File: src/rtl/bus_sequencer.sv
// bus_sequencer: round-robin arbiter and transaction sequencer for a shared bus
// used by three requesters (0 = CPU, 1 = video, 2 = MCU/SPI).
//
// Ports
//   clk, reset                 clock, synchronous active-high reset
//   req[2:0]                   per-requester access request (level)
//   req_addr / req_we /        per-requester transaction, requester i at
//   req_wdata                  slice [i*W +: W]
//   grant[2:0]                 one-hot bus owner, 0 when idle
//   done[2:0]                  one-cycle completion pulse to the owner
//   rdata                      read data of the last completed read
//   bus_addr/bus_we/bus_wdata  transaction latched toward the bus
//   bus_strobe                 one-cycle transaction start pulse
//   bus_ack, bus_rdata         completion and read data from the bus side
//   timeout                    one-cycle pulse when a transaction is aborted
//
// Optional feature: define BUS_SEQUENCER_TIMEOUT_EN to abort transactions that
// see no bus_ack within TIMEOUT_CYCLES cycles of STROBE+WAIT. Without it the
// sequencer waits for bus_ack indefinitely and timeout is tied low.
module bus_sequencer #(
  parameter int unsigned ADDR_WIDTH     = 17,
  parameter int unsigned DATA_WIDTH     = 8,
  parameter int unsigned TIMEOUT_CYCLES = 15
) (
  input  logic                    clk,
  input  logic                    reset,
  input  logic [2:0]              req,
  input  logic [3*ADDR_WIDTH-1:0] req_addr,
  input  logic [2:0]              req_we,
  input  logic [3*DATA_WIDTH-1:0] req_wdata,
  output logic [2:0]              grant,
  output logic [2:0]              done,
  output logic [DATA_WIDTH-1:0]   rdata,
  output logic [ADDR_WIDTH-1:0]   bus_addr,
  output logic                    bus_we,
  output logic [DATA_WIDTH-1:0]   bus_wdata,
  output logic                    bus_strobe,
  input  logic                    bus_ack,
  input  logic [DATA_WIDTH-1:0]   bus_rdata,
  output logic                    timeout
);

  typedef enum logic [1:0] {IDLE, STROBE, WAIT, DONE} state_t;

  state_t                 state, state_d;
  logic [2:0]             req_q;
  logic [1:0]             owner, owner_d;
  logic [1:0]             last_owner, last_owner_d;
  logic [2:0]             grant_d, done_d;
  logic [DATA_WIDTH-1:0]  rdata_d;
  logic [ADDR_WIDTH-1:0]  addr_d;
  logic                   we_d;
  logic [DATA_WIDTH-1:0]  wdata_d;
  logic                   strobe_d;

  logic                   win_valid;
  logic [1:0]             win, cand;
  logic [ADDR_WIDTH-1:0]  win_addr;
  logic                   win_we;
  logic [DATA_WIDTH-1:0]  win_wdata;

`ifdef BUS_SEQUENCER_TIMEOUT_EN
  localparam int unsigned CNT_W = $clog2(TIMEOUT_CYCLES + 1);
  logic [CNT_W-1:0] cnt, cnt_d;
  logic             timeout_d;
`else
  // The ack wait limit has no hardware in this build.
  if (TIMEOUT_CYCLES == 0) begin : g_timeout_unused
  end
  assign timeout = 1'b0;
`endif

  // Round-robin pick: first pending requester after last_owner (mod 3).
  // Searching from the far end down leaves the nearest candidate as winner.
  always_comb begin
    win_valid = 1'b0;
    win       = 2'd0;
    cand      = 2'd0;
    for (int k = 3; k >= 1; k--) begin
      cand = 2'((int'(last_owner) + k) % 3);
      if (req_q[cand]) begin
        win_valid = 1'b1;
        win       = cand;
      end
    end
  end

  // Select the winner's transaction fields.
  always_comb begin
    win_addr  = req_addr[0 +: ADDR_WIDTH];
    win_we    = req_we[0];
    win_wdata = req_wdata[0 +: DATA_WIDTH];
    case (win)
      2'd1: begin
        win_addr  = req_addr[ADDR_WIDTH +: ADDR_WIDTH];
        win_we    = req_we[1];
        win_wdata = req_wdata[DATA_WIDTH +: DATA_WIDTH];
      end
      2'd2: begin
        win_addr  = req_addr[2*ADDR_WIDTH +: ADDR_WIDTH];
        win_we    = req_we[2];
        win_wdata = req_wdata[2*DATA_WIDTH +: DATA_WIDTH];
      end
      default: ;
    endcase
  end

  // Next-state and next-output logic.
  always_comb begin
    state_d      = state;
    owner_d      = owner;
    last_owner_d = last_owner;
    grant_d      = grant;
    done_d       = 3'b000;
    strobe_d     = 1'b0;
    rdata_d      = rdata;
    addr_d       = bus_addr;
    we_d         = bus_we;
    wdata_d      = bus_wdata;
`ifdef BUS_SEQUENCER_TIMEOUT_EN
    cnt_d        = cnt;
    timeout_d    = 1'b0;
`endif
    unique case (state)
      IDLE: begin
        if (win_valid) begin
          state_d  = STROBE;
          owner_d  = win;
          grant_d  = 3'b001 << win;
          strobe_d = 1'b1;
          addr_d   = win_addr;
          we_d     = win_we;
          wdata_d  = win_wdata;
`ifdef BUS_SEQUENCER_TIMEOUT_EN
          cnt_d    = '0;
`endif
        end
      end
      STROBE, WAIT: begin
        if (bus_ack) begin
          state_d = DONE;
          done_d  = grant;
          if (!bus_we) rdata_d = bus_rdata;
        end
`ifdef BUS_SEQUENCER_TIMEOUT_EN
        // cnt holds the STROBE/WAIT cycles already finished before this one.
        else if (cnt == CNT_W'(TIMEOUT_CYCLES - 1)) begin
          state_d   = DONE;
          done_d    = grant;
          timeout_d = 1'b1;
          rdata_d   = '1;
        end else begin
          cnt_d   = cnt + CNT_W'(1);
          state_d = WAIT;
        end
`else
        else begin
          state_d = WAIT;
        end
`endif
      end
      DONE: begin
        state_d      = IDLE;
        grant_d      = 3'b000;
        last_owner_d = owner;
      end
      default: state_d = IDLE;
    endcase
  end

  // State and output registers; req is registered once ahead of arbitration.
  always_ff @(posedge clk) begin
    if (reset) begin
      state      <= IDLE;
      req_q      <= 3'b000;
      owner      <= 2'd0;
      last_owner <= 2'd2;
      grant      <= 3'b000;
      done       <= 3'b000;
      bus_strobe <= 1'b0;
      rdata      <= '0;
      bus_addr   <= '0;
      bus_we     <= 1'b0;
      bus_wdata  <= '0;
`ifdef BUS_SEQUENCER_TIMEOUT_EN
      cnt        <= '0;
      timeout    <= 1'b0;
`endif
    end else begin
      state      <= state_d;
      req_q      <= req;
      owner      <= owner_d;
      last_owner <= last_owner_d;
      grant      <= grant_d;
      done       <= done_d;
      bus_strobe <= strobe_d;
      rdata      <= rdata_d;
      bus_addr   <= addr_d;
      bus_we     <= we_d;
      bus_wdata  <= wdata_d;
`ifdef BUS_SEQUENCER_TIMEOUT_EN
      cnt        <= cnt_d;
      timeout    <= timeout_d;
`endif
    end
  end

endmodule
File: config.mk
export PLATFORM = asap7
export DESIGN_NAME = bus_sequencer
export DESIGN_NICKNAME = d
export VERILOG_FILES = /design/src/rtl/bus_sequencer.sv
export SDC_FILE = /design/constraint.sdc
export NUM_CORES = 1
export LEC_CHECK = 0
export BUFFER_PORTS_ARGS = -buffer_cell BUFx3_ASAP7_75t_R
export CORE_MARGIN = 0.5
export CORE_UTILIZATION = 40
export CORNER = TC
export DETAILED_ROUTE_END_ITERATION = 7
export HOLD_SLACK_MARGIN = 8.0
export MAX_ROUTING_LAYER = M5
export PLACE_DENSITY = 0.74
export SETUP_SLACK_MARGIN = 30.0
export SYNTH_ARGS = -nofsm -noshare
export SYNTH_HDL_FRONTEND = slang
export SYNTH_SLANG_ARGS = --single-unit
export TNS_END_PERCENT = 100
File: constraint.sdc
# times in ps, capacitances in fF
create_clock -name clk -period 500 [get_ports clk]
set_clock_uncertainty 20 [all_clocks]
set_input_delay 100 -clock clk [delete_from_list [all_inputs] [get_ports clk]]
set_output_delay 100 -clock clk [all_outputs]
set_load 5 [all_outputs]
==> reports/qor.csv, run 1 <==
stage,metric,value,unit
power_and_ir_drop,Max VDD drop,2060,uV
sta,Final Cycle Share,73.2,%
power_and_ir_drop,sequential share of power,40.1,%
global_routing,largest net degree at the start of global routing,39,
drt,TritonRoute pass-1 iters,4,
layout,register area,14.6,um2
power_and_ir_drop,Leakage,44.9,nW
drt,M3 routed WL,340,um
power_and_ir_drop,Clk pwr share,13.8,%
floorplanning,Initial Util,41.4,%
synth,syn nets,356,
sta,final worst slack,134,ps
global_routing,total gr overflow,0,
status,status,"finished, final reports clean",
sta,hold_ws,32.5,ps
layout,final net count,476,
cts,cts hold-fix bufs,0,
cts,TritonCTS Sinks,50,
place,port bufs,132,
setup_path,Worst Path Required,537,ps
floorplanning,num ports,134,
layout,n_diodes,0,
sta,Final Critical Period,366,ps
synth,register area share after synthesis,41.1,%
power_and_ir_drop,switching share of total power,38.7,%
power_and_ir_drop,switching power total,0.000171,W
layout,share of cells above drive strength 1,49.6,%
cts,Setup Buffers After CTS,0,
drt,total number of vias,2942,
layout,Syn-to-layout area delta,36.0,%
setup_path,critical path class,flop to flop,
cts,CTS tree,done,
cts,Longest Clk Path Bufs,2,
floorplanning,Die X,10.4,um
cts,Clock transition at path regs,43,ps
sta,max frequency,2.73,GHz
synth,"Distinct cells, synth",27,
sta,final setup TNS,0,ps
cts,H-tree Lvls,2,
hold_path,Hold WC Path Type,input port to flop,
sta,Worst Tran Pin Value,165,ps
synth,Synth Register Bits,50,
layout,"commonest cells after routing, fill and taps aside","BUFx3, INVx1, DFFHQNx1",
global_routing,wire length of the first global-routing pass,1270,um
global_routing,GRT Total Usage,11.6,%
setup_path,CP Capture Type,flop,
layout,area taken by multi-input logic gates,16.9,um2
synth,Ys Warns,1,
floorplanning,die area,109,um2
setup_path,WP data arrival,403,ps
setup_path,startpoint types,flop,
power_and_ir_drop,internal power,0.000271,W
setup_path,"Slowest-stage cell, CP",DFFHQNx1,
drt,WL per Instance,1.75,um
sta,final setup vio count,0,
floorplanning,DIE HEIGHT,10.4,um
setup_path,CP Cell Sequence,AND3x1 -> NOR2x1 -> BUFx6f -> NAND2x1 -> OAI22x1 -> AO222x2,
synth,Post-synth ARST share,0,%
layout,"most common cell after layout, fill and taps aside",BUFx3,
place,Setup WS pre-CTS,151,ps
sta,Slew Limit Headroom,48.4,%
drt,Final ANT Viol Nets,0,
power_and_ir_drop,Combinational Power Share,46.1,%
setup_path,Buf/Inv on CP,1,
drt,DRC Markers,0,
sta,Final Hold Vio Count,0,
cts,root buffer cell,BUFx2,
place,detailed placement HPWL,605,um
sta,count of final max-slew check failures,0,
global_routing,number of global-route vias before repair,2885,
drt,Iter 0 DRT Violations,54,
place,cell count after placement,445,
sta,RSZ-0062 raised after global routing,false,
drt,WL M2,309,um
drt,drt via density,6.49,
cts,worst skew pair latency,56,ps
job,maxcap violations,0,
cts,# resized after CTS,0,
synth,Syn Inst Count,264,
layout,post-route insts no fill,453,
setup_path,max incr delay on CP,80,ps
power_and_ir_drop,Cell Pwr Density,9150,nW/um2
floorplanning,# rows,34,
cts,cts bufs inserted,5,
drt,M4 Wirelength,91,um
setup_path,CP Max Fanout,38,
synth,Mapped Area,35.5,um2
drt,DR top layer,M5,
synth,ys flop type,DFFHQNx1,
floorplanning,core area,85.8,um2
setup_path,Crit path max-delay family,simple AND/OR/NAND/NOR gates,
layout,FILL cells,443,
synth,Avg Inst Size Synth,0.135,um2
drt,drt total wl,795,um
place,Routability Congestion,0.603,
power_and_ir_drop,Power Total,0.000442,W
-- state kept, by name, summed over array words and instances (netlist names) --
register / cells
owner: 2
bus_wdata: 8
bus_strobe: 1
done: 3
bus_we: 1
req_q: 3
bus_addr: 17
rdata: 8
state: 2
grant: 3
last_owner: 2
-- cell type report --
| type | instances | share of cell area (%) |
|---|---|---|
| repair buffers | 134 | 24.4 |
| well taps | 68 | 4.11 |
| clock buffers | 8 | 1.57 |
| inverters | 51 | 4.65 |
| multi-input cells | 141 | 35.0 |
| tie cells | 1 | 0.0906 |
| flip-flops and latches | 50 | 30.2 |
-- cell families (layout without fill, tap and decap cells) --
logic type / count (synthesis) / after routing / share of synthesized area [%]
AOI/OAI and AO/OA: 74 / 74 / 30.2
xor gates and xnor gates: 1 / 1 / 0.452
buffers and inverters: 72 / 193 / 11.2
DFF: 50 / 50 / 41.1
other: 1 / 1 / 0.123
and+or+nand+nor: 66 / 66 / 16.9
-- worst paths after layout --
check | from | slack (ps) | to | depth (start not counted)
worst min-delay path | req[1] | 33 | req_q[1] | 2
worst min register to register | owner[1] | 39 | last_owner[1] | 2
worst max-delay path | req_q[1] | 134 | bus_addr[9] | 6
worst max register to register | req_q[1] | 134 | bus_addr[9] | 6
-- layer usage --
layer	up-vias	track usage, %
M5	0	4.19
M2	1500	20.7
M6	0	-
M7	-	-
M4	65	3.26
M1	1157	-
M3	220	16.1
-- power groups by stage --
stage	logic (W)	registers (W)	clock network [W]
after floorplan	0.000156	0.000181	0
after global placement	0.000202	0.000183	0
after detailed placement	0.000204	0.000183	0
after CTS	0.000205	0.000177	0.0000615
after global routing	0.000212	0.000179	0.0000646
final	0.000204	0.000177	0.0000608
-- stage by stage --
stage | utilization (%) | cell area [um2]
2_1_floorplan | - | 35.5
3_3_place_gp | 55.4 | 47.5
3_5_place_dp | 55.4 | 47.5
4_1_cts | 56.3 | 48.3
5_1_grt | 56.3 | 48.3
6_report | 56.3 | 48.3
-- cell usage after synthesis, types with 2 or more instances --
master    count  area share, %
AO21x1        3           0.74
DFFHQNx1     50             41
NAND2x1      38            9.4
AND2x2        4           0.99
OA211x2      11            3.6
AND3x1        5            1.2
NOR2x1        5            1.2
BUFx3         5            1.2
OAI22x1      23            9.4
BUFx2        14            2.9
AO221x1       3            1.2
OR3x1         7            1.7
INVx1        50            6.2
AOI21x1       7            2.3
OR2x2         4           0.99
BUFx6f        2           0.82
AO222x2      23             11
(Power assumes the default switching activity.)
==> inputs of run 2 (changes only) <==
--- a/config.mk
+++ b/config.mk
@@ -12,7 +12,7 @@
 export DETAILED_ROUTE_END_ITERATION = 7
 export HOLD_SLACK_MARGIN = 8.0
 export MAX_ROUTING_LAYER = M5
-export PLACE_DENSITY = 0.74
+export PLACE_DENSITY = 0.76
 export SETUP_SLACK_MARGIN = 30.0
 export SYNTH_ARGS = -nofsm -noshare
 export SYNTH_HDL_FRONTEND = slang
==> constraint.sdc (replaced) <==
# times in ps, capacitances in fF
create_clock -name clk -period 320 [get_ports clk]
set_clock_uncertainty 20 [all_clocks]
set_input_delay 64 -clock clk [delete_from_list [all_inputs] [get_ports clk]]
set_output_delay 64 -clock clk [all_outputs]
set_load 5 [all_outputs]
==> run 2 against run 1 <==
Against the previous run: utilization grew 9.9 points; register-to-register slack worse by 100 ps; critical path type unchanged; sequential share of layout area fell by 4.5 points; critical endpoint is now bus_addr[10].
==> reports/qor.csv, run 2 (synthesized netlist as in run 1, its figures left out) <==
stage,metric,value,unit,change
status,status,"finished, final reports clean",,
layout,"commonest cells after routing, fill and taps aside","BUFx3, BUFx2, INVx1, DFFHQNx1, NAND2x1",,
hold_path,Hold WC Path Type,input port to flop,,
cts,root buffer cell,BUFx2,,
layout,Largest Register,bus_addr,,
drt,Iter 0 DRT Violations,100,,+85%
floorplanning,die area,109,um2,unchanged
setup_path,"reg-to-reg slack, setup",31,ps,-103 ps
cts,CTS tree,done,,
floorplanning,Initial Util,41.4,%,unchanged
floorplanning,Die X,10.4,um,unchanged
setup_path,startpoint types,flop,,
power_and_ir_drop,Leakage,54.3,nW,+21%
power_and_ir_drop,Max VDD drop,3850,uV,+87%
drt,WL per Instance,1.80,um,+2.5%
drt,M3 routed WL,448,um,+32%
setup_path,WP data arrival,327,ps,-76 ps
layout,"most common cell after layout, fill and taps aside",BUFx3,,
drt,DRC Markers,0,,unchanged
drt,drt total wl,966,um,+22%
layout,share of cells above drive strength 1,60.8,%,+11 points
place,port bufs,132,,unchanged
sta,Worst Tran Pin Value,86.3,ps,-78.8 ps
global_routing,total gr overflow,0,,unchanged
floorplanning,core area,85.8,um2,unchanged
cts,Clock transition at path regs,41,ps,-2 ps
drt,Final ANT Viol Nets,0,,unchanged
global_routing,largest net degree at the start of global routing,47,,+21%
floorplanning,DIE HEIGHT,10.4,um,unchanged
sta,final setup vio count,0,,unchanged
layout,biggest regs,"bus_addr: 17 flops, bus_wdata: 8 flops, rdata: 8 flops",,
hold_path,Hold Crit Start,bus_rdata[4],,
sta,Final Cycle Share,90.3,%,+17 points
sta,hold_ws,10.6,ps,-21.9 ps
drt,total number of vias,3449,,+17%
sta,Slew Limit Headroom,73.0,%,+25 points
setup_path,critical path class,flop to flop,,
place,Routability Congestion,0.608,,+0.75%
layout,n_diodes,0,,unchanged
sta,count of final max-slew check failures,0,,unchanged
floorplanning,num ports,134,,unchanged
setup_path,r2r startpoint,last_owner[0],,
global_routing,GRT Total Usage,13.1,%,+1.4 points
cts,Longest Clk Path Bufs,2,,unchanged
sta,Final Critical Period,289,ps,-77.3 ps
sta,final setup TNS,0,ps,unchanged
cts,H-tree Lvls,2,,unchanged
cts,cts bufs inserted,5,,unchanged
sta,max frequency,3.46,GHz,+27%
cts,worst skew pair latency,56,ps,about the same
hold_path,WHS Path Cells,2,,unchanged
drt,drt via density,6.42,,-1.1%
layout,final net count,560,,+18%
setup_path,Worst Path Required,358,ps,-179 ps
power_and_ir_drop,Cell Pwr Density,13200,nW/um2,+45%
layout,Syn-to-layout area delta,59.8,%,
drt,WL M2,351,um,+14%
setup_path,CP Capture Type,flop,,
job,maxcap violations,0,,unchanged
setup_path,reg2reg end,bus_addr[10],,
place,detailed placement HPWL,624,um,+3.1%
layout,max reg flops,17,,unchanged
global_routing,number of global-route vias before repair,3336,,+16%
sta,Final Hold Vio Count,0,,unchanged
drt,M4 Wirelength,106,um,+16%
drt,TritonRoute pass-1 iters,4,,unchanged
cts,TritonCTS Sinks,50,,unchanged
setup_path,CP Max Fanout,7,,-82%
hold_path,Hold Path End,rdata[4],,
setup_path,R2R cell count,6,,unchanged
sta,RSZ-0062 raised after global routing,true,,
global_routing,wire length of the first global-routing pass,1440,um,+13%
floorplanning,# rows,34,,unchanged
## run 2: where the power goes
group          total [W]  internal [W]  switching (W)
Sequential      0.000277      0.000250      0.0000272
Clock          0.0000949     0.0000377      0.0000571
Combinational   0.000379      0.000168       0.000211
## run 2: worst max-delay path, cell delays in order (launching register included)
cell and delay, ps:
DFFHQNx1 69, INVx2 16, OA211x2 37, OR3x2 47, BUFx3 27, AND3x4 28, AO222x2 44
## run 2: through the flow
| step | utilization, % | std cells | setup slack (ps) | power, W | area [um2] |
|---|---|---|---|---|---|
| 5_1_grt | 66.2 | 537 | 27.9 | 0.000772 | 56.8 |
| 3_5_place_dp | 56.0 | 449 | 26.8 | 0.000611 | 48.1 |
| 2_1_floorplan | - | 264 | 43.7 | 0.000526 | 35.5 |
| 3_3_place_gp | 56.0 | 449 | 31.0 | 0.000609 | 48.1 |
| 4_1_cts | 62.3 | 516 | 30.7 | 0.000715 | 53.5 |
| 6_report | 66.2 | 537 | 31.1 | 0.000751 | 56.8 |
## run 2: worst max path at each step
stage | start | end | slack (ps) | cells past startpoint
floorplan | last_owner[0] | bus_addr[0] | 44 | 6
global placement | req_q[0] | bus_wdata[6] | 31 | 5
detailed placement | req_q[0] | bus_addr[0] | 27 | 5
CTS | last_owner[0] | bus_addr[10] | 31 | 5
global route | last_owner[0] | bus_wdata[1] | 28 | 6
finish | last_owner[0] | bus_addr[10] | 31 | 6
## run 2: area by class of cell
class	count	area (um2)
multi-input cells	147	18.9
well taps	68	1.98
repair buffers	212	18.3
clock buffers	8	0.758
fillers	390	29.0
tie cells	1	0.0437
flip-flops and latches	50	14.6
inverters	51	2.25
## run 2: timing repair
item                                    CTS  global route
setup buffers                             2             9
resized for setup                         2            18
hold buffers                             56             6
endpoints found under the setup margin   26            23
pin swaps                                 1            13
cloned                                    1             6
endpoints found under the hold margin    34             6
## run 2: metal layers
| layer | vias up | GRT usage, % | share of wire (%) |
|---|---|---|---|
| M2 | 1772 | 21.8 | 36 |
| M4 | 78 | 3.85 | 11 |
| M1 | 1334 | - | - |
| M7 | - | - | 0 |
| M5 | 0 | 4.65 | 6.1 |
| M3 | 265 | 19.1 | 46 |
| M6 | 0 | - | 0 |
==> inputs of run 3 (changes only) <==
--- a/config.mk
+++ b/config.mk
@@ -5,8 +5,8 @@
 export SDC_FILE = /design/constraint.sdc
 export NUM_CORES = 1
 export LEC_CHECK = 0
+export ABC_CLOCK_PERIOD_IN_PS = 320
 export BUFFER_PORTS_ARGS = -buffer_cell BUFx3_ASAP7_75t_R
-export CORE_MARGIN = 0.5
 export CORE_UTILIZATION = 40
 export CORNER = TC
 export DETAILED_ROUTE_END_ITERATION = 7
==> run 3 against run 2 <==
Against the previous run: cell area down 3.9%; clock-buffer cell count down 2; clock power is 15% lower; first-iteration DRC count shrank 22%; sequential cell count is the same; highest routed layer unchanged.
==> reports/qor.csv, run 3 (synthesized netlist as in run 1, its figures left out) <==
stage,metric,value,unit,change
status,status,"finished, final reports clean",,
drt,DRC Markers,0,,unchanged
setup_path,"Slowest-stage cell, CP",DFFHQNx1,,
layout,Syn-to-layout area delta,53.5,%,
setup_path,Worst Path Required,345,ps,-13 ps
layout,final core utilization,63.2,%,-3.0 points
drt,Iter 0 DRT Violations,78,,-22%
sta,final setup vio count,0,,unchanged
layout,"most common cell after layout, fill and taps aside",BUFx3,,
layout,area taken by multi-input logic gates,18.0,um2,-4.6%
setup_path,CP Capture Type,flop,,
sta,count of final max-slew check failures,0,,unchanged
setup_path,CP Max Fanout,7,,unchanged
layout,max reg flops,17,,unchanged
setup_path,max incr delay on CP,71,ps,+2 ps
cts,H-tree Lvls,2,,unchanged
floorplanning,# rows,34,,unchanged
layout,post-route insts no fill,529,,-1.5%
sta,Final Critical Period,285,ps,-3.95 ps
cts,Longest Clk Path Bufs,2,,unchanged
layout,biggest regs,"bus_addr: 17 flops, bus_wdata: 8 flops, rdata: 8 flops",,
drt,drt total wl,1020,um,+5.3%
place,dpl cell area,47.9,um2,-0.24%
floorplanning,core area,86.3,um2,+0.58%
place,detailed placement HPWL,698,um,+12%
layout,design area,54.5,um2,-3.9%
power_and_ir_drop,Max VDD drop,3390,uV,-12%
drt,WL per Instance,1.92,um,+6.9%
layout,n_diodes,0,,unchanged
layout,FILL cells,418,,+7.2%
floorplanning,num ports,134,,unchanged
job,maxcap violations,0,,unchanged
global_routing,number of global-route vias before repair,3149,,-5.6%
setup_path,startpoint types,flop,,
hold_path,Hold WC Path Type,input port to flop,,
sta,Final Hold Vio Count,0,,unchanged
global_routing,largest net degree at the start of global routing,43,,-8.5%
setup_path,Crit path max-delay family,simple AND/OR/NAND/NOR gates,,
floorplanning,die area,130,um2,+20%
power_and_ir_drop,Leakage,50.8,nW,-6.3%
global_routing,GRT Total Usage,11.6,%,-1.5 points
cts,cts bufs inserted,5,,unchanged
sta,final setup TNS,0,ps,unchanged
floorplanning,Initial Util,41.2,%,-0.24 points
sta,Slew Limit Headroom,72.5,%,-0.56 points
global_routing,total gr overflow,0,,unchanged
setup_path,Buf/Inv on CP,1,,-1
cts,Clock transition at path regs,45,ps,+4 ps
layout,final net count,553,,-1.3%
setup_path,CP Cell Sequence,INVx2 -> OA211x2 -> OR3x1 -> NOR3x2 -> AO222x2,,
cts,worst skew pair latency,58,ps,+2 ps
cts,CTS tree,done,,
power_and_ir_drop,Cell Pwr Density,13000,nW/um2,-1.6%
drt,total number of vias,3381,,-2.0%
sta,max frequency,3.51,GHz,+1.4%
place,cell count after placement,449,,unchanged
place,Routability Congestion,0.612,,+0.76%
layout,register area,14.6,um2,+0.10%
drt,drt via density,6.39,,-0.49%
layout,Largest Register,bus_addr,,
sta,Worst Tran Pin Value,88.1,ps,+1.78 ps
floorplanning,Die X,11.4,um,+9.6%
layout,"commonest cells after routing, fill and taps aside","BUFx3, BUFx2, INVx1",,
layout,share of cells above drive strength 1,57.5,%,-3.3 points
floorplanning,DIE HEIGHT,11.4,um,+9.6%
place,port bufs,132,,unchanged
setup_path,critical path class,flop to flop,,
global_routing,wire length of the first global-routing pass,1520,um,+5.8%
cts,TritonCTS Sinks,50,,unchanged
sta,RSZ-0062 raised after global routing,false,,
drt,TritonRoute pass-1 iters,4,,unchanged
sta,Final Cycle Share,89.0,%,-1.2 points
setup_path,WP data arrival,309,ps,-17 ps
cts,root buffer cell,BUFx2,,
drt,Final ANT Viol Nets,0,,unchanged
run 3: report_power, final:
group          internal [W]  switching, W  leakage (nW)
clock network     0.0000231     0.0000575         0.554
logic              0.000154      0.000198          39.1
registers          0.000250     0.0000280          11.2
total              0.000426      0.000284          50.8
run 3: worst min-delay path, stage by stage:
cell	delay, ps
BUFx2	15
BUFx3	16
AND2x2	17
run 3: worst paths after layout:
path / from / endpoint / slack [ps] / depth (start not counted)
hold reg to reg: grant[2] / done[2] / 38 / 2
setup / recovery: last_owner[0] / bus_addr[9] / 35 / 5
setup reg to reg: last_owner[0] / bus_addr[9] / 35 / 5
hold / removal: req[0] / req_q[0] / 12 / 3
run 3: area by class of cell:
cell class	count	share of cell area, %
inverters	51	4.12
multi-input cells	147	33.0
clock buffers	6	0.882
tie cells	1	0.0802
clock inverters	1	0.134
flip-flops and latches	50	26.8
well taps	68	3.64
repair buffers	205	31.4
run 3: repair_timing:
item                                   in CTS  in global routing
resized for setup                           2                  2
setup endpoints to repair                  25                 25
pin swaps                                   1                  2
hold buffers                               58                  7
cloned                                      2                  4
setup buffers                               0                  2
endpoints found under the hold margin      40                  7
run 3: metrics by stage:
stage	hold slack [ps]	total power [W]	worst slack, ps
6_report	12.4	0.000710	35.1
5_1_grt	9.85	0.000730	30.8
4_1_cts	8.02	0.000703	32.9
3_5_place_dp	44.1	0.000612	27.4
3_3_place_gp	44.5	0.000609	31.3
2_1_floorplan	42.8	0.000526	43.7
run 3: routing by layer:
layer	up-vias	wire (um)	GRT usage [%]
M7	-	0	-
M6	0	0	-
M5	0	67	4.26
M4	75	110	3.01
M3	278	445	16.1
M2	1706	393	20.5
M1	1322	-	-
